The PDK used here is IHP SG13G2 with a modified .lib file: the timing, capacitance and power values were changed, while the .lef, .gds and wire RC files are unchanged. All results below are for the modified .lib, and differ from what the original PDK gives.

`src/rtl/battleship_pkg.sv`:
```
// ---------------------------------------------------------------------------
// battleship_pkg
// Shared types and constants for the shot/score side of the battleship game.
// Items:
//   coord_t       4-bit grid coordinate (column or row)
//   ship_mask_t   one bit per ship, used for biggestShip and shipsHitMask
//   GRID_MIN/MAX  legal coordinate range, inclusive
//   shot_state_t  states of the shot controller FSM
//   coordValid    true when a coordinate lies on the board
// ---------------------------------------------------------------------------
package battleship_pkg;

    typedef logic [3:0] coord_t;
    typedef logic [4:0] ship_mask_t;

    localparam coord_t GRID_MIN = 4'd1;
    localparam coord_t GRID_MAX = 4'd10;

    typedef enum logic [1:0] {
        IDLE,
        CHECK,
        REQ,
        UPDATE
    } shot_state_t;

    // A coordinate is usable only when it lands on the 10x10 board.
    function automatic logic coordValid(input coord_t c);
        return (c >= GRID_MIN) && (c <= GRID_MAX);
    endfunction

endpackage

```
`src/rtl/shot_controller_if.sv`:
```
// ---------------------------------------------------------------------------
// shot_controller_if
// Shot/score handshake between the shot controller (master) and the scorer
// (slave).
// Signals:
//   scoreReq      master->slave  shot valid, held until scoreAck
//   shotX, shotY  master->slave  latched coordinates, stable while scoreReq
//   shotBig       master->slave  latched big-bomb flag, stable while scoreReq
//   scoreAck      slave->master  result valid this cycle
//   isHit, isNearMiss, isMiss    slave->master result flags
//   numHit        slave->master  squares hit by the shot, 0..9
//   biggestShip   slave->master  one-hot largest ship hit, 0 = none
// ---------------------------------------------------------------------------
interface shot_controller_if;
    import battleship_pkg::*;

    logic       scoreReq;
    coord_t     shotX;
    coord_t     shotY;
    logic       shotBig;
    logic       scoreAck;
    logic       isHit;
    logic       isNearMiss;
    logic       isMiss;
    logic [3:0] numHit;
    ship_mask_t biggestShip;

    modport master (
        output scoreReq, shotX, shotY, shotBig,
        input  scoreAck, isHit, isNearMiss, isMiss, numHit, biggestShip
    );

    modport slave (
        input  scoreReq, shotX, shotY, shotBig,
        output scoreAck, isHit, isNearMiss, isMiss, numHit, biggestShip
    );

endinterface

```
`src/rtl/shot_controller_fire_conditioner.sv`:
```
// ---------------------------------------------------------------------------
// fire_conditioner
// Turns the raw active-low fire pushbutton into a single-cycle press pulse.
// Ports:
//   clock      in  system clock
//   reset      in  synchronous, active-high
//   fire_n     in  raw pushbutton, active-low, asynchronous to clock
//   firePulse  out one-cycle pulse on each press (falling edge of fire_n)
// Configuration:
//   FIRE_DEBOUNCE_EN  when defined, the synchronized level must hold for
//                     DEBOUNCE_CYCLES cycles before it is believed.
// ---------------------------------------------------------------------------
module fire_conditioner
`ifdef FIRE_DEBOUNCE_EN
#(
    parameter int DEBOUNCE_CYCLES = 16
)
`endif
(
    input  logic clock,
    input  logic reset,
    input  logic fire_n,
    output logic firePulse
);

    logic syncStage1;
    logic syncStage2;
    logic conditioned;
    logic prevLevel;

    // Two-flop synchronizer; the button idles high so reset to 1 to avoid
    // a phantom press coming out of reset.
    always_ff @(posedge clock) begin
        if (reset) begin
            syncStage1 <= 1'b1;
            syncStage2 <= 1'b1;
        end else begin
            syncStage1 <= fire_n;
            syncStage2 <= syncStage1;
        end
    end

`ifdef FIRE_DEBOUNCE_EN
    localparam int CNT_W = $clog2(DEBOUNCE_CYCLES + 1);

    logic             stableLevel;
    logic [CNT_W-1:0] stableCount;

    // The accepted level only moves after the synchronized input has
    // disagreed with it for DEBOUNCE_CYCLES consecutive cycles.
    always_ff @(posedge clock) begin
        if (reset) begin
            stableLevel <= 1'b1;
            stableCount <= '0;
        end else if (syncStage2 == stableLevel) begin
            stableCount <= '0;
        end else if (stableCount == CNT_W'(DEBOUNCE_CYCLES - 1)) begin
            stableLevel <= syncStage2;
            stableCount <= '0;
        end else begin
            stableCount <= stableCount + 1'b1;
        end
    end

    assign conditioned = stableLevel;
`else
    assign conditioned = syncStage2;
`endif

    // Remember the previous conditioned level for edge detection.
    always_ff @(posedge clock) begin
        if (reset) begin
            prevLevel <= 1'b1;
        end else begin
            prevLevel <= conditioned;
        end
    end

    // The pulse is combinational off registered levels so the FSM sees the
    // press in the same cycle the synchronizer delivers it.
    assign firePulse = prevLevel & ~conditioned;

endmodule

```
`src/rtl/shot_controller.sv`:
```
// ---------------------------------------------------------------------------
// shot_controller
// Initiator side of the shot/score interface: conditions the fire button,
// validates the player's shot, issues it to the scorer over req/ack, and
// keeps the game state (big bombs, shot count, hits, ship mask, game over).
// Ports:
//   clock, reset         system clock, synchronous active-high reset
//   X, Y                 shot column/row from switches, legal 1..10
//   big                  request a big (3x3) bomb
//   fire_n               raw active-low pushbutton
//   score                master side of shot_controller_if
//   hitLed/nearLed/missLed, lastNumHit  result of the last scored shot
//   shipsHitMask         OR of every biggestShip seen this game
//   bigLeft              big bombs remaining
//   shotsFired           accepted shots this game
//   totalHits            cumulative hit squares, saturating at 127
//   wrong                last fire attempt was rejected
//   gameOver             no further shots accepted until reset
// Configuration:
//   FIRE_DEBOUNCE_EN  enables the fire debounce filter in fire_conditioner.
// ---------------------------------------------------------------------------
module shot_controller
    import battleship_pkg::*;
#(
    parameter int BIG_BOMBS       = 2,
    parameter int MAX_SHOTS       = 30,
    parameter int HITS_TO_WIN     = 19,
    parameter int DEBOUNCE_CYCLES = 16
)(
    input  logic               clock,
    input  logic               reset,
    input  coord_t             X,
    input  coord_t             Y,
    input  logic               big,
    input  logic               fire_n,
    shot_controller_if.master  score,
    output logic               hitLed,
    output logic               nearLed,
    output logic               missLed,
    output logic [3:0]         lastNumHit,
    output ship_mask_t         shipsHitMask,
    output logic [1:0]         bigLeft,
    output logic [6:0]         shotsFired,
    output logic [6:0]         totalHits,
    output logic               wrong,
    output logic               gameOver
);

    shot_state_t state;
    logic        firePulse;
    logic [6:0]  nextShots;
    logic [7:0]  hitSum;
    logic [6:0]  nextHits;

`ifdef FIRE_DEBOUNCE_EN
    fire_conditioner #(
        .DEBOUNCE_CYCLES(DEBOUNCE_CYCLES)
    ) u_fire (
        .clock     (clock),
        .reset     (reset),
        .fire_n    (fire_n),
        .firePulse (firePulse)
    );
`else
    fire_conditioner u_fire (
        .clock     (clock),
        .reset     (reset),
        .fire_n    (fire_n),
        .firePulse (firePulse)
    );
`endif

    // Post-shot counter values; gameOver is decided on these so the final
    // shot ends the game in the same cycle its result lands.
    always_comb begin
        nextShots = shotsFired + 7'd1;
        hitSum    = {1'b0, totalHits} + {4'd0, score.numHit};
        nextHits  = hitSum[7] ? 7'd127 : hitSum[6:0];
    end

    // Shot FSM. Every output is registered here. The scorer result is taken
    // on the ack edge itself, so the LEDs and counters move one cycle after
    // the ack; UPDATE is a one-cycle settle that drops any fire press.
    always_ff @(posedge clock) begin
        if (reset) begin
            state          <= IDLE;
            score.scoreReq <= 1'b0;
            score.shotX    <= '0;
            score.shotY    <= '0;
            score.shotBig  <= 1'b0;
            hitLed         <= 1'b0;
            nearLed        <= 1'b0;
            missLed        <= 1'b0;
            lastNumHit     <= '0;
            shipsHitMask   <= '0;
            bigLeft        <= 2'(BIG_BOMBS);
            shotsFired     <= '0;
            totalHits      <= '0;
            wrong          <= 1'b0;
            gameOver       <= 1'b0;
        end else begin
            case (state)
                IDLE: begin
                    if (firePulse && !gameOver) begin
                        state <= CHECK;
                    end
                end
                CHECK: begin
                    if (!coordValid(X) || !coordValid(Y) || (big && bigLeft == 2'd0)) begin
                        wrong <= 1'b1;
                        state <= IDLE;
                    end else begin
                        wrong          <= 1'b0;
                        score.shotX    <= X;
                        score.shotY    <= Y;
                        score.shotBig  <= big;
                        score.scoreReq <= 1'b1;
                        state          <= REQ;
                    end
                end
                REQ: begin
                    if (score.scoreAck) begin
                        score.scoreReq <= 1'b0;
                        hitLed         <= score.isHit;
                        nearLed        <= score.isNearMiss;
                        missLed        <= score.isMiss;
                        lastNumHit     <= score.numHit;
                        shipsHitMask   <= shipsHitMask | score.biggestShip;
                        shotsFired     <= nextShots;
                        totalHits      <= nextHits;
                        bigLeft        <= bigLeft - {1'b0, score.shotBig};
                        gameOver       <= (nextShots == 7'(MAX_SHOTS)) ||
                                          (nextHits >= 7'(HITS_TO_WIN));
                        state          <= UPDATE;
                    end
                end
                UPDATE: begin
                    state <= IDLE;
                end
                default: begin
                    state <= IDLE;
                end
            endcase
        end
    end

endmodule

```
`src/flat_wrapper.sv`:
```
// flat-port wrapper written by rule: the top's interface ports become plain ports
module shot_controller_flat import battleship_pkg::*;
#(
    parameter int BIG_BOMBS       = 2,
    parameter int MAX_SHOTS       = 30,
    parameter int HITS_TO_WIN     = 19,
    parameter int DEBOUNCE_CYCLES = 16
)
  (clock, reset, X, Y, big, fire_n, hitLed, nearLed, missLed, lastNumHit, shipsHitMask, bigLeft, shotsFired, totalHits, wrong, gameOver, score_scoreReq, score_shotX, score_shotY, score_shotBig, score_scoreAck, score_isHit, score_isNearMiss, score_isMiss, score_numHit, score_biggestShip);
  shot_controller_if score_i ();
  input  logic clock;
  input  logic reset;
  input  coord_t X;
  input  coord_t Y;
  input  logic big;
  input  logic fire_n;
  output logic hitLed;
  output logic nearLed;
  output logic missLed;
  output logic [3:0] lastNumHit;
  output ship_mask_t shipsHitMask;
  output logic [1:0] bigLeft;
  output logic [6:0] shotsFired;
  output logic [6:0] totalHits;
  output logic wrong;
  output logic gameOver;
  output wire logic [$bits(score_i.scoreReq)-1:0] score_scoreReq;
  output wire logic [$bits(score_i.shotX)-1:0] score_shotX;
  output wire logic [$bits(score_i.shotY)-1:0] score_shotY;
  output wire logic [$bits(score_i.shotBig)-1:0] score_shotBig;
  input wire logic [$bits(score_i.scoreAck)-1:0] score_scoreAck;
  input wire logic [$bits(score_i.isHit)-1:0] score_isHit;
  input wire logic [$bits(score_i.isNearMiss)-1:0] score_isNearMiss;
  input wire logic [$bits(score_i.isMiss)-1:0] score_isMiss;
  input wire logic [$bits(score_i.numHit)-1:0] score_numHit;
  input wire logic [$bits(score_i.biggestShip)-1:0] score_biggestShip;
  assign score_scoreReq = score_i.scoreReq;
  assign score_shotX = score_i.shotX;
  assign score_shotY = score_i.shotY;
  assign score_shotBig = score_i.shotBig;
  assign score_i.scoreAck = score_scoreAck;
  assign score_i.isHit = score_isHit;
  assign score_i.isNearMiss = score_isNearMiss;
  assign score_i.isMiss = score_isMiss;
  assign score_i.numHit = score_numHit;
  assign score_i.biggestShip = score_biggestShip;
  shot_controller #(.BIG_BOMBS(BIG_BOMBS), .MAX_SHOTS(MAX_SHOTS), .HITS_TO_WIN(HITS_TO_WIN), .DEBOUNCE_CYCLES(DEBOUNCE_CYCLES)) u_core (.clock(clock), .reset(reset), .X(X), .Y(Y), .big(big), .fire_n(fire_n), .score(score_i), .hitLed(hitLed), .nearLed(nearLed), .missLed(missLed), .lastNumHit(lastNumHit), .shipsHitMask(shipsHitMask), .bigLeft(bigLeft), .shotsFired(shotsFired), .totalHits(totalHits), .wrong(wrong), .gameOver(gameOver));
endmodule
```
`config.mk`:
```
export PLATFORM = ihp-sg13g2
export DESIGN_NAME = shot_controller_flat
export DESIGN_NICKNAME = d
export VERILOG_FILES = /design/src/rtl/battleship_pkg.sv /design/src/rtl/shot_controller_if.sv /design/src/rtl/shot_controller_fire_conditioner.sv /design/src/rtl/shot_controller.sv /design/src/flat_wrapper.sv
export SDC_FILE = /design/constraint.sdc
export NUM_CORES = 1
export LEC_CHECK = 0
export ABC_AREA = 1
export BUFFER_PORTS_ARGS = -buffer_cell sg13g2_buf_2
export CORE_MARGIN = 20
export CORE_UTILIZATION = 47
export CTS_CLUSTER_SIZE = 5
export DETAILED_ROUTE_END_ITERATION = 6
export LIB_FILES = /design/modified/sg13g2_stdcell_typ_1p20V_25C.lib
export PLACE_DENSITY = 0.77
export SYNTH_ARGS = -nofsm -noshare
export SYNTH_HDL_FRONTEND = slang
export SYNTH_HIERARCHICAL = 1
export SYNTH_SLANG_ARGS = --single-unit
```
`constraint.sdc`:
```
create_clock -name clock -period 1.6 [get_ports clock]
set_clock_uncertainty 0.1 [all_clocks]
set_input_delay 0.08 -clock clock [delete_from_list [all_inputs] [get_ports clock]]
set_output_delay 0.08 -clock clock [all_outputs]
set_load 0.05 [all_outputs]
```
`ihp-sg13g2_excerpts/config.mk`:
```
# Excerpt of ihp-sg13g2/config.mk
# A value set with ?= is a default, which the design's own settings replace.
export DONT_USE_CELLS += \
sg13g2_lgcp_1 \
sg13g2_sighold \
sg13g2_slgcp_1 \
sg13g2_dfrbp_2
export MIN_ROUTING_LAYER    ?= Metal2
export MAX_ROUTING_LAYER    ?= Metal5
```
`ihp-sg13g2_excerpts/tech.lef`:
```
# Excerpt of ihp-sg13g2/lef/sg13g2_tech.lef
LAYER Metal1
  TYPE ROUTING ;
  DIRECTION HORIZONTAL ;
  PITCH 0.42 ;
  WIDTH 0.16 ;
END Metal1
LAYER Metal2
  TYPE ROUTING ;
  DIRECTION VERTICAL ;
  PITCH 0.48 ;
  WIDTH 0.20 ;
END Metal2
LAYER Metal3
  TYPE ROUTING ;
  DIRECTION HORIZONTAL ;
  PITCH 0.42 ;
  WIDTH 0.20 ;
END Metal3
LAYER Metal4
  TYPE ROUTING ;
  DIRECTION VERTICAL ;
  PITCH 0.48 ;
  WIDTH 0.20 ;
END Metal4
LAYER Metal5
  TYPE ROUTING ;
  DIRECTION HORIZONTAL ;
  PITCH 0.42 ;
  WIDTH 0.20 ;
END Metal5
# Excerpt of ihp-sg13g2/lef/sg13g2_stdcell.lef
SITE CoreSite
  CLASS CORE ;
  SIZE 0.48 BY 3.78 ;
END CoreSite
```
`ihp-sg13g2_excerpts/setRC.tcl`:
```
# Excerpt of ihp-sg13g2/setRC.tcl
# Resistance in kohm and capacitance in pF, per um of wire. Final timing uses extracted values instead.
set_layer_rc -layer Metal2 -resistance 2.53519E-03 -capacitance 1.69121E-04
set_layer_rc -layer Metal3 -resistance 1.54329E-03 -capacitance 1.82832E-04
set_layer_rc -layer Metal4 -resistance 6.31424E-04 -capacitance 1.66454E-04
set_layer_rc -layer Metal5 -resistance 6.84051E-04 -capacitance 8.57431E-05
set_wire_rc -signal -resistance 2.07259E-03 -capacitance 1.73072E-04
set_wire_rc -clock -resistance 2.48603E-03 -capacitance 1.44812E-04
```
`ihp-sg13g2_excerpts/modified/cells.lib`:
```
/* modified .lib (not the original values) */
/* An excerpt, not the whole library; the values are the modified ones that the flow read. Cells:
   for some kinds of gate, the type with the most total area after synthesis of run 1. It also
   covers part of the worst setup path after layout of run 1. Some of that path's arcs have their
   delay table, with only the index points near the path's slews and loads. Of an arc's conditions,
   only those that set its delay on the path are kept. The other tables are samples, cut to their
   first index points. Everything else is left out. */
/* /design/modified/sg13g2_stdcell_typ_1p20V_25C.lib (modified) */
library (sg13g2_stdcell_typ_1p20V_25C) {
  delay_model : table_lookup;
  capacitive_load_unit (1,pf);
  leakage_power_unit : "1pW";
  time_unit : "1ns";
  voltage_unit : "1V";
  nom_voltage : 1.2;
  power_lut_template (POWER_7x7ds1) {
    variable_1 : input_transition_time;
    variable_2 : total_output_net_capacitance;
  }
  lu_table_template (TIMING_DELAY_7x7ds1) {
    variable_1 : input_net_transition;
    variable_2 : total_output_net_capacitance;
  }
  power_lut_template (passive_POWER_7x1ds1) {
    variable_1 : input_transition_time;
  }
  cell (sg13g2_a21oi_1) {
    area : 9.072;
    cell_leakage_power : 199.19;
    pin (Y) {
      direction : "output";
      function : "!((A1*A2)+B1)";
      timing () {
        related_pin : "A1";
        timing_sense : negative_unate;
        timing_type : combinational;
        cell_rise (TIMING_DELAY_7x7ds1) {
          index_1 ("0.0186, 0.0966, 0.174");
          index_2 ("0.001, 0.0234, 0.039");
          values ( \
            "0.0881912, 0.335962, 0.505224", \
            "0.136578, 0.396985, 0.567044", \
            "0.163065, 0.44829, 0.620513" \
          );
        }
      }
      internal_power () {
        related_pin : "B1";
        rise_power (POWER_7x7ds1) {
          index_1 ("0.0186, 0.0966, 0.174");
          index_2 ("0.001, 0.0234");
          values ( \
            "0.00242526, 0.00290915", \
            "0.00236097, 0.00264001", \
            "0.00252751, 0.00255723" \
          );
        }
      }
    }
    pin (A1) {
      direction : "input";
      capacitance : 0.00337559;
    }
    pin (A2) {
      direction : "input";
      capacitance : 0.00341543;
    }
    pin (B1) {
      direction : "input";
      capacitance : 0.00322368;
    }
  }
  cell (sg13g2_buf_1) {
    area : 7.2576;
    cell_leakage_power : 93.7694;
    pin (X) {
      direction : "output";
      function : "A";
    }
    pin (A) {
      direction : "input";
      capacitance : 0.00203705;
    }
  }
  cell (sg13g2_buf_2) {
    area : 9.072;
    pin (X) {
      direction : "output";
      function : "A";
      timing () {
        related_pin : "A";
        timing_sense : positive_unate;
        timing_type : combinational;
        cell_fall (TIMING_DELAY_7x7ds1) {
          index_1 ("0.0966, 0.174");
          index_2 ("0.001, 0.0468, 0.078");
          values ( \
            "0.121661, 0.200186, 0.244215", \
            "0.151477, 0.232384, 0.276604" \
          );
        }
      }
    }
    pin (A) {
      direction : "input";
      capacitance : 0.00235733;
    }
  }
  cell (sg13g2_dfrbpq_1) {
    area : 48.9888;
    cell_leakage_power : 602.409;
    pin (Q) {
      direction : "output";
      function : "IQ";
    }
    pin (CLK) {
      direction : "input";
      capacitance : 0.00199417;
      internal_power () {
        rise_power (passive_POWER_7x1ds1) {
          index_1 ("0.0186, 0.0966, 0.174");
          values ( \
            "0.00773276, 0.00746235, 0.00748083" \
          );
        }
      }
    }
    pin (D) {
      direction : "input";
      capacitance : 0.00102213;
    }
    pin (RESET_B) {
      direction : "input";
      capacitance : 0.0036624;
    }
    ff (IQ,IQN) {
      clear : "RESET_B'";
      clocked_on : "CLK";
      next_state : "D";
    }
  }
  cell (sg13g2_dfrbpq_2) {
    area : 50.8032;
    pin (Q) {
      direction : "output";
      function : "IQ";
      timing () {
        related_pin : "CLK";
        timing_sense : non_unate;
        timing_type : rising_edge;
        cell_rise (TIMING_DELAY_7x7ds1) {
          index_1 ("0.0186, 0.0966");
          index_2 ("0.001, 0.0468, 0.078");
          values ( \
            "0.185902, 0.265562, 0.313912", \
            "0.227581, 0.307231, 0.355545" \
          );
        }
      }
    }
    pin (CLK) {
      direction : "input";
      capacitance : 0.00200092;
    }
    pin (D) {
      direction : "input";
      capacitance : 0.00102476;
    }
    pin (RESET_B) {
      direction : "input";
      capacitance : 0.00369412;
    }
    ff (IQ,IQN) {
      clear : "RESET_B'";
      clocked_on : "CLK";
      next_state : "D";
    }
  }
  cell (sg13g2_inv_1) {
    area : 5.4432;
    cell_leakage_power : 74.9738;
    pin (Y) {
      direction : "output";
      function : "!(A)";
      timing () {
        related_pin : "A";
        timing_sense : negative_unate;
        timing_type : combinational;
        cell_rise (TIMING_DELAY_7x7ds1) {
          index_1 ("0.0186, 0.0966");
          index_2 ("0.001, 0.0234");
          values ( \
            "0.041952, 0.17319", \
            "0.0812601, 0.259853" \
          );
        }
      }
    }
    pin (A) {
      direction : "input";
      capacitance : 0.0028101;
    }
  }
  cell (sg13g2_nand2_2) {
    area : 10.8864;
    pin (Y) {
      direction : "output";
      function : "!(A*B)";
      timing () {
        related_pin : "A";
        timing_sense : negative_unate;
        timing_type : combinational;
        cell_rise (TIMING_DELAY_7x7ds1) {
          index_1 ("0.0186, 0.0966, 0.174");
          index_2 ("0.001, 0.0468");
          values ( \
            "0.0294405, 0.124838", \
            "0.0561195, 0.186267", \
            "0.0690103, 0.234667" \
          );
        }
      }
      timing () {
        related_pin : "B";
        timing_sense : negative_unate;
        timing_type : combinational;
        cell_fall (TIMING_DELAY_7x7ds1) {
          index_1 ("0.0186, 0.0966, 0.174");
          index_2 ("0.001, 0.0468, 0.078");
          values ( \
            "0.0482973, 0.191786, 0.287535", \
            "0.0825919, 0.24502, 0.3418", \
            "0.101846, 0.290452, 0.391617" \
          );
        }
      }
    }
    pin (A) {
      direction : "input";
      capacitance : 0.0062067;
    }
    pin (B) {
      direction : "input";
      capacitance : 0.00634157;
    }
  }
  cell (sg13g2_nand3_1) {
    area : 9.072;
    cell_leakage_power : 71.4915;
    pin (Y) {
      direction : "output";
      function : "!(A*B*C)";
    }
    pin (A) {
      direction : "input";
      capacitance : 0.00319654;
    }
    pin (B) {
      direction : "input";
      capacitance : 0.00334053;
    }
    pin (C) {
      direction : "input";
      capacitance : 0.00330688;
    }
  }
  cell (sg13g2_nor2_1) {
    area : 7.2576;
    cell_leakage_power : 123.556;
    pin (Y) {
      direction : "output";
      function : "!(A+B)";
      timing () {
        related_pin : "A";
        timing_sense : negative_unate;
        timing_type : combinational;
        cell_fall (TIMING_DELAY_7x7ds1) {
          index_1 ("0.0966, 0.174");
          index_2 ("0.001, 0.0234, 0.039");
          values ( \
            "0.0668677, 0.160221, 0.208551", \
            "0.0864668, 0.206239, 0.262666" \
          );
        }
      }
    }
    pin (A) {
      direction : "input";
      capacitance : 0.00328393;
    }
    pin (B) {
      direction : "input";
      capacitance : 0.00315258;
    }
  }
  cell (sg13g2_nor2b_1) {
    area : 9.072;
    pin (Y) {
      direction : "output";
      function : "!(A+!B_N)";
      timing () {
        related_pin : "A";
        timing_sense : negative_unate;
        timing_type : combinational;
        cell_fall (TIMING_DELAY_7x7ds1) {
          index_1 ("0.0186, 0.0966, 0.174");
          index_2 ("0.001, 0.0234");
          values ( \
            "0.0284244, 0.0958263", \
            "0.056003, 0.155724", \
            "0.0708257, 0.200395" \
          );
        }
      }
    }
    pin (A) {
      direction : "input";
      capacitance : 0.00315736;
    }
    pin (B_N) {
      direction : "input";
      capacitance : 0.0024472;
    }
  }
  cell (sg13g2_o21ai_1) {
    area : 9.072;
    cell_leakage_power : 168.431;
    pin (Y) {
      direction : "output";
      function : "!((A1+A2)*B1)";
      timing () {
        related_pin : "B1";
        timing_sense : negative_unate;
        timing_type : combinational;
        when : "(!A1 * A2)";
        cell_rise (TIMING_DELAY_7x7ds1) {
          index_1 ("0.0186, 0.0966");
          index_2 ("0.001, 0.0234, 0.039");
          values ( \
            "0.0290945, 0.115288, 0.173328", \
            "0.0554911, 0.163454, 0.222756" \
          );
        }
      }
      internal_power () {
        related_pin : "B1";
        rise_power (POWER_7x7ds1) {
          index_1 ("0.0186, 0.0966");
          index_2 ("0.001, 0.0234");
          values ( \
            "0.00217494, 0.00283448", \
            "0.00197797, 0.00253137" \
          );
        }
      }
    }
    pin (A1) {
      direction : "input";
      capacitance : 0.00289953;
    }
    pin (A2) {
      direction : "input";
      capacitance : 0.00287292;
    }
    pin (B1) {
      direction : "input";
      capacitance : 0.00276028;
    }
  }
  cell (sg13g2_tiehi) {
    area : 7.2576;
    cell_leakage_power : 48.1949;
    pin (L_HI) {
      direction : "output";
      function : "1";
    }
  }
  cell (sg13g2_xnor2_1) {
    area : 14.5152;
    cell_leakage_power : 282.412;
    pin (Y) {
      direction : "output";
      function : "!(A^B)";
      timing () {
        related_pin : "A";
        timing_sense : non_unate;
        timing_type : combinational;
        cell_rise (TIMING_DELAY_7x7ds1) {
          index_1 ("0.0186, 0.0966");
          index_2 ("0.001, 0.0234, 0.039");
          values ( \
            "0.103897, 0.356053, 0.527823", \
            "0.156501, 0.417494, 0.589959" \
          );
        }
      }
    }
    pin (A) {
      direction : "input";
      capacitance : 0.00590288;
    }
    pin (B) {
      direction : "input";
      capacitance : 0.00534273;
    }
  }
}
```
(results with the modified .lib)
Use of the excerpt's cells after synthesis of run 1
Cells by type: dfrbpq_1 (number 45, total area 2204.5 um^2); o21ai_1 (number 32, total area 290.3 um^2); a21oi_1 (number 31, total area 281.2 um^2); nor2_1 (number 25, total area 181.4 um^2); inv_1 (number 30, total area 163.3 um^2); nor2b_1 (number 13, total area 117.9 um^2); nand3_1 (number 9, total area 81.6 um^2); buf_1 (number 8, total area 58.1 um^2); xnor2_1 (number 4, total area 58.1 um^2); nand2_2 (number 5, total area 54.4 um^2); buf_2 (number 2, total area 18.1 um^2); tiehi (number 2, total area 14.5 um^2); other types (12) (number 33, total area 317.5 um^2); total (number 239, total area 3841.0 um^2).

Slew, load and delay along the final worst setup path of run 1
Loads are pin plus wire capacitance. Wire resistance can move a delay away from a plain table lookup.

Path type: register to register. Launch clock arrival: 0.2834 ns.

Arcs: dfrbpq_2 (pins CLK->Q, transitions rise->rise, input wire delay 0.0000 ns, slew at the input 0.0534 ns, fanout 2, output load 0.0110 pF, cell delay 0.2219 ns); nand2_2 (pins B->Y, transitions rise->fall, input wire delay 0.0001 ns, slew at the input 0.0405 ns, fanout 2, output load 0.0085 pF, cell delay 0.0822 ns); o21ai_1 (pins A1->Y, transitions fall->rise, input wire delay 0.0001 ns, slew at the input 0.0576 ns, fanout 2, output load 0.0117 pF, cell delay 0.1742 ns); nand2_2 (pins A->Y, transitions rise->fall, input wire delay 0.0002 ns, slew at the input 0.1628 ns, fanout 1, output load 0.0075 pF, cell delay 0.1137 ns); nand2_2 (pins A->Y, transitions fall->rise, input wire delay 0.0001 ns, slew at the input 0.0823 ns, fanout 2, output load 0.0094 pF, cell delay 0.0739 ns); nand2_2 (pins A->Y, transitions rise->fall, input wire delay 0.0001 ns, slew at the input 0.0612 ns, fanout 1, output load 0.0065 pF, cell delay 0.0756 ns); nand2_2 (pins A->Y, transitions fall->rise, input wire delay 0.0000 ns, slew at the input 0.0763 ns, fanout 3, output load 0.0121 pF, cell delay 0.0786 ns); nand3_1 (pins A->Y, transitions rise->fall, input wire delay 0.0001 ns, slew at the input 0.0668 ns, fanout 2, output load 0.0057 pF, cell delay 0.1296 ns); buf_2 (pins A->X, transitions fall->fall, input wire delay 0.0000 ns, slew at the input 0.1134 ns, fanout 5, output load 0.0192 pF, cell delay 0.1594 ns); o21ai_1 (pins B1->Y, transitions fall->rise, input wire delay 0.0002 ns, slew at the input 0.0543 ns, fanout 1, output load 0.0041 pF, cell delay 0.0546 ns); nor2_1 (pins A->Y, transitions rise->fall, input wire delay 0.0000 ns, slew at the input 0.1013 ns, fanout 1, output load 0.0059 pF, cell delay 0.0889 ns); nor2b_1 (pins A->Y, transitions fall->rise, input wire delay 0.0001 ns, slew at the input 0.0564 ns, fanout 1, output load 0.0038 pF, cell delay 0.0826 ns); nor2b_1 (pins A->Y, transitions rise->fall, input wire delay 0.0000 ns, slew at the input 0.0741 ns, fanout 1, output load 0.0050 pF, cell delay 0.0640 ns); nor2b_1 (pins A->Y, transitions fall->rise, input wire delay 0.0000 ns, slew at the input 0.0420 ns, fanout 1, output load 0.0020 pF, cell delay 0.0625 ns).

Arrival time: 1.7462 ns. Required time: 1.6484 ns. Slack: -0.0978 ns.

(results with the modified .lib)
==> out/qor.csv, run 1 <==
metric,value,unit
CP max stage delay,0.22,ns
Reg power frac,0.641,
Row Count,23,
Residual DRC,0,
Worst Max-Slew Pin Slew,0.369,ns
Mapped Avg Cell Area,16.1,sq um
PnR Total Power,1.70,mW
pwr/cell area,310,nW/um^2
top-area cell type share of the netlist area,0.574,
Slew headroom,0.853,
height of the die,130,um
clock sink count,45,
unrepaired setup endpoints after global routing,true,
area of the multi-input gates,1370,sq um
CTS max path bufs,2,
Iter 0 DRT Violations,67,
Worst-Skew Late Latency,0.28,ns
"critical path fanouts, max",5,
Num CTS Buffers,9,
CP max stage cell,dfrbpq_2,
most frequent CP cell,nand2_2,
synthesis-to-layout area growth,42.9,%
vias in the first global route,1920,
DP Area,5010,sq um
Vias/cell,4.79,
Initial Util,0.490,
total track usage,0.0628,
Comb pwr share,0.114,
TAP cells,0,
register bit total from synthesis,45,
"Req. time, crit path",1.65,ns
worst min path class,in -> reg,
Final Cycle Share,1.06,
DIE WIDTH,130,um
Mapped Area,3840,sq um
"count leader, synth",dfrbpq_1,
MaxCap Viol Count,0,
Final Hold Vio Count,0,
post-DP HPWL,6140,um
H-tree levels,3,
clock root buffer,buf_4,
ant diodes,0,
Period minus WS final,1.70,ns
failing checks,negative setup slack,
"Seq/Total Area, Yosys",0.574,
initial antenna violation count,0,
net switching power,0.332,mW
Pleak,169,nW
Final Wtd Congestion,0.550,
Clk pwr share,0.245,
final core utilization,0.700,
share of cells above drive strength 1,0.290,
fin. max-slew vios,0,
nets@finish,424,
core box area,7850,sq um
outcome,"finished, violations left",
DRT Pass-1 Iters,4,
CTS tree,built,
Worst Setup SP,u_core/totalHits[0],
first-pass GRT wire length,11900,um
Fmax,589,MHz
"Reg clk slew, reported paths",0.05,ns
Setup crit end kind,register,
post-detailed-route count of antenna-violating nets,0,
total I/O pin count,65,
WL/cell,19.3,um
"Design Area, Final",5490,sq um
total gr overflow,0,
startpoint types,register,
"area leader, netlist",dfrbpq_1,
max-fanout violation count,0,
VDD IR max,4.50,mV
Post-Syn Instances,239,
Yosys cell types,24,
min-delay src,big,
Main synth FF type,dfrbpq_1,
die area,17000,sq um
final setup margin,-0.0978,ns
Top Family by Delay on Critical Path,simple AND/OR/NAND/NOR gates,
Crit Path Class,reg -> reg,
Buf/Inv on CP,1,
Post-Route WL,7810,um
filler instances,386,
sequential cell area,2220,sq um
largest net degree at the start of global routing,9,
top post-synthesis cells by area,"dfrbpq_1 57%, o21ai_1 7.6%, a21oi_1 7.3%",
synth cell count leaders,"45 x dfrbpq_1, 32 x o21ai_1, 31 x a21oi_1, 30 x inv_1, 25 x nor2_1",
via count,1935,
Final Setup Violations,8,
PortBufs,64,
Crit path arrival time,1.75,ns
Yosys warning count,5,
Hold WS,0.0211,ns
Reg-to-Reg Start,u_core/totalHits[0],
Switching Fraction,0.195,
worst-path cell chain,nand2_2 > o21ai_1 > nand2_2 > nand2_2 > nand2_2 > nand2_2 > nand3_1 > buf_2 > o21ai_1 > nor2_1 > nor2b_1 > nor2b_1 > nor2b_1,
internal power,1.37,mW
[routing by layer]
layer	vias to the layer above	wire length (um)	global-route usage
Metal1	1090	-	-
Metal2	819	4320	0.165
Metal3	26	3370	0.0953
Metal4	0	113	0
Metal5	-	0	0
[worst min-delay path, stage by stage]
cell,delay [ns]
buf_2,0.07
inv_1,0.09
a21oi_1,0.13
[through the flow]
stage | TNS [ns] | setup WS, ns | instances
6_report | -0.317 | -0.0978 | 404
5_1_grt | -1.63 | -0.251 | 404
4_1_cts | -0.200 | -0.0763 | 401
3_5_place_dp | -0.251 | -0.0758 | 371
3_3_place_gp | -0.000149 | -0.000149 | 371
2_1_floorplan | -0.930 | -0.215 | 282
[worst paths after layout]
path | slack (ns) | endpoint | depth (start not counted)
worst max-delay path | -0.1 | u_core/gameOver | 13
worst max register to register | -0.1 | u_core/gameOver | 13
worst min register to register | 0.28 | u_core/shipsHitMask[0] | 2
worst min-delay path | 0.02 | u_core/score.shotBig | 3
[power by group through the flow]
stage | Combinational [mW] | Clock (mW) | Sequential, mW
finish | 0.194 | 0.418 | 1.09
global placement | 0.169 | 0 | 1.11
detailed placement | 0.173 | 0 | 1.11
floorplan | 0.0651 | 0 | 1.14
CTS | 0.189 | 0.438 | 1.09
global route | 0.212 | 0.473 | 1.09
[logic make-up (layout without fill, tap and decap cells)]
| group | after synthesis | after routing | share of synthesized area |
|---|---|---|---|
| buffers and inverters | 45 | 167 | 0.0727 |
| flip-flops | 45 | 45 | 0.574 |
| XOR/XNOR | 6 | 6 | 0.0227 |
| AO/OA/AOI/OAI | 66 | 66 | 0.159 |
| AND/OR/NAND/NOR | 75 | 75 | 0.168 |
| other | 2 | 45 | 0.00378 |
[layout make-up]
class / count / area share
timing repair buffer: 116 / 0.215
tie: 45 / 0.0595
clock buffer: 16 / 0.0330
inverter: 35 / 0.0380
multi-input combinational: 147 / 0.249
sequential: 45 / 0.405
[flip-flops by register name, summed over array words and instances (netlist names), 2 cells and up]
signal and cells:
u_core/bigLeft 2, u_core/score.shotX 4, u_core/totalHits 7, u_core/shotsFired 7, u_core/shipsHitMask 5, u_core/lastNumHit 4
u_core/score.shotY 4, u_core/state 2
[what timing repair did]
item | in CTS | in global routing
setup buffers | 2 | 5
resized for setup | 4 | 16
setup endpoints to repair | 12 | 32
hold buffers | 12 | 0
pin swaps | 0 | 7
endpoints found under the hold margin | 13 | 0
cloned | 0 | 0
[placed cells by master (no fill, tap or decap), drive strengths merged]
cell / instances
inv: 35
nor3: 7
nand2: 12
dlygate4sd2: 2
a22oi: 1
nor4: 3
nand2b: 2
nand3: 9
a21o: 1
xnor2: 4
dfrbpq: 45
nor2b: 14
a221oi: 1
a21oi: 31
o21ai: 32
nor2: 28
tiehi: 45
xor2: 2
buf: 120
dlygate4sd3: 10
Power figures use the tool's default switching activity.
==> inputs of run 2 (changes only) <==
--- a/config.mk
+++ b/config.mk
@@ -5,14 +5,13 @@
 export SDC_FILE = /design/constraint.sdc
 export NUM_CORES = 1
 export LEC_CHECK = 0
-export ABC_AREA = 1
 export BUFFER_PORTS_ARGS = -buffer_cell sg13g2_buf_2
 export CORE_MARGIN = 20
-export CORE_UTILIZATION = 47
+export CORE_UTILIZATION = 48
 export CTS_CLUSTER_SIZE = 5
 export DETAILED_ROUTE_END_ITERATION = 6
 export LIB_FILES = /design/modified/sg13g2_stdcell_typ_1p20V_25C.lib
-export PLACE_DENSITY = 0.77
+export PLACE_DENSITY = 0.78
 export SYNTH_ARGS = -nofsm -noshare
 export SYNTH_HDL_FRONTEND = slang
 export SYNTH_HIERARCHICAL = 1
(results with the modified .lib)
==> out/qor.csv, run 2 <==
metric,value,unit
final setup margin,-0.425,ns
Cells on Worst Hold Path,3,
Vias/cell,5.18,
Final Cycle Share,1.27,
TAP cells,0,
reg-to-reg critical path endpoint,u_core/totalHits[0],
"Req. time, crit path",1.60,ns
register bit total from synthesis,45,
min-delay src,score_biggestShip[0],
synthesis-to-layout area growth,47.6,%
Period minus WS final,2.02,ns
pwr/cell area,275,nW/um^2
Post-Route WL,9450,um
ant diodes,0,
Hold Path Sink,u_core/shipsHitMask[0],
outcome,"finished, violations left",
FF-to-FF setup slack,-0.42,ns
total gr overflow,0,
top-area cell type share of the netlist area,0.549,
"commonest cells after routing, fill and taps aside","70 x buf_2, 58 x buf_1, 45 x tiehi",
Post-Syn Instances,239,
Cells after DPL,386,
Worst-Skew Late Latency,0.28,ns
Worst Max-Slew Pin Slew,0.361,ns
Row Count,23,
first-pass GRT wire length,13600,um
total I/O pin count,65,
Slew headroom,0.856,
share of cells above drive strength 1,0.297,
Final Setup Violations,18,
Iter 0 DRT Violations,160,
post-DP HPWL,6870,um
DP Worst Slack,-0.424,ns
Mapped Area,4020,sq um
fin. max-slew vios,0,
startpoint types,register,
die area,17300,sq um
synth cell count leaders,"45 x dfrbpq_1, 38 x nand2_1, 32 x a21oi_1, 22 x nor2_1, 12 x inv_1",
Mapped Avg Cell Area,16.8,sq um
unrepaired setup endpoints after global routing,true,
Top Family by Delay on Critical Path,compound AO/OA/AOI/OAI gates,
Buf/Inv on CP,1,
"area leader, netlist",dfrbpq_1,
Num CTS Buffers,9,
PnR Total Power,1.63,mW
nets@finish,449,
Worst R2R Path Depth,7,
initial antenna violation count,0,
max-fanout violation count,0,
PortBufs,64,
top post-synthesis cells by area,"dfrbpq_1 55%, a21oi_1 7.2%, nand2_1 6.9%",
Crit Path Class,reg -> reg,
WL/cell,22.1,um
"critical path fanouts, max",4,
CTS tree,built,
failing checks,negative setup slack,
filler instances,341,
Residual DRC,0,
via count,2215,
VDD IR max,3.30,mV
DP Area,5180,sq um
Reg-to-Reg Start,u_core/totalHits[2],
DIE WIDTH,131,um
CP max stage delay,0.40,ns
CTS max path bufs,2,
Initial Util,0.506,
CP max stage cell,a221oi_1,
core box area,7930,sq um
height of the die,131,um
MaxCap Viol Count,0,
post-detailed-route count of antenna-violating nets,0,
Main synth FF type,dfrbpq_1,
worst min path class,in -> reg,
Yosys warning count,5,
Regs by FF count,"u_core/shotsFired (7), u_core/totalHits (7), u_core/shipsHitMask (5)",
vias in the first global route,2169,
H-tree levels,3,
Crit path arrival time,2.02,ns
Hold WS,0.0133,ns
Final Hold Vio Count,0,
largest net degree at the start of global routing,9,
setup tns final,-3.45,ns
total track usage,0.0697,
"commonest non-fill, non-tap cell in the layout",buf_2,
Fmax,494,MHz
final std cells w/o fill,428,
final core utilization,0.747,
Pleak,159,nW
clock root buffer,buf_4,
"count leader, synth",dfrbpq_1,
"Seq/Total Area, Yosys",0.549,
Setup crit end kind,register,
worst-path cell chain,a22oi_1 > a221oi_1 > a22oi_1 > buf_2 > nor2_2 > nor2_2 > a221oi_1,
Final Wtd Congestion,0.518,
DRT Pass-1 Iters,4,
"Design Area, Final",5930,sq um
"Reg clk slew, reported paths",0.05,ns
clock sink count,45,
Yosys cell types,32,
run 2: layer usage:
layer   wire (um)  global-route usage  vias to the layer above
Metal4        324                   0                        0
Metal1          -                   -                     1169
Metal2       5540               0.198                      995
Metal3       3580              0.0943                       51
Metal5          0                   0                        -
run 2: layout make-up:
class / instances / area (sq um) / share of cell area
flip-flops and latches: 45 / 2220 / 0.374
clock buffers: 15 / 174 / 0.0294
multi-input cells: 168 / 1720 / 0.291
tie cells: 45 / 327 / 0.0551
inverters: 12 / 67.1 / 0.0113
repair buffers: 143 / 1420 / 0.239
run 2: worst max path at each step:
| stage | startpoint | end | slack (ns) | depth (start not counted) |
|---|---|---|---|---|
| 6_report | u_core/totalHits[2] | u_core/totalHits[0] | -0.42 | 7 |
| 5_1_grt | u_core/totalHits[2] | u_core/totalHits[2] | -0.61 | 7 |
| 4_1_cts | u_core/totalHits[2] | u_core/totalHits[1] | -0.39 | 7 |
| 3_5_place_dp | u_core/totalHits[2] | u_core/totalHits[1] | -0.42 | 7 |
| 3_3_place_gp | u_core/totalHits[0] | u_core/totalHits[2] | -0.32 | 7 |
| 2_1_floorplan | u_core/totalHits[2] | u_core/totalHits[0] | -0.76 | 7 |
run 2: repair_timing:
action                                  in CTS  in global routing
endpoints found under the hold margin       13                  1
setup buffers                               37                 12
pin swaps                                   11                 24
resized for setup                           10                 34
hold buffers                                13                  1
endpoints found under the setup margin      12                 37
run 2: cells by family (layout without fill, tap and decap cells):
family                    Yosys count  after routing  synth area share
DFF                                45             45             0.549
muxes                               1              1           0.00497
other                               2             45           0.00362
and+or+nand+nor                   103            103             0.219
buffers and inverters              24            170            0.0520
xor gates and xnor gates           12             12            0.0434
AOI/OAI and AO/OA                  52             52             0.128
run 2: worst min-delay path: stages:
cell and delay (ns):
buf_2 0.07, a21oi_1 0.14, nor2_1 0.06
run 2: power by group:
group	total [mW]	internal [mW]	switching (mW)
registers	1.07	1.06	0.00402
clock network	0.416	0.208	0.208
logic	0.145	0.0600	0.0848
total	1.63	1.33	0.297
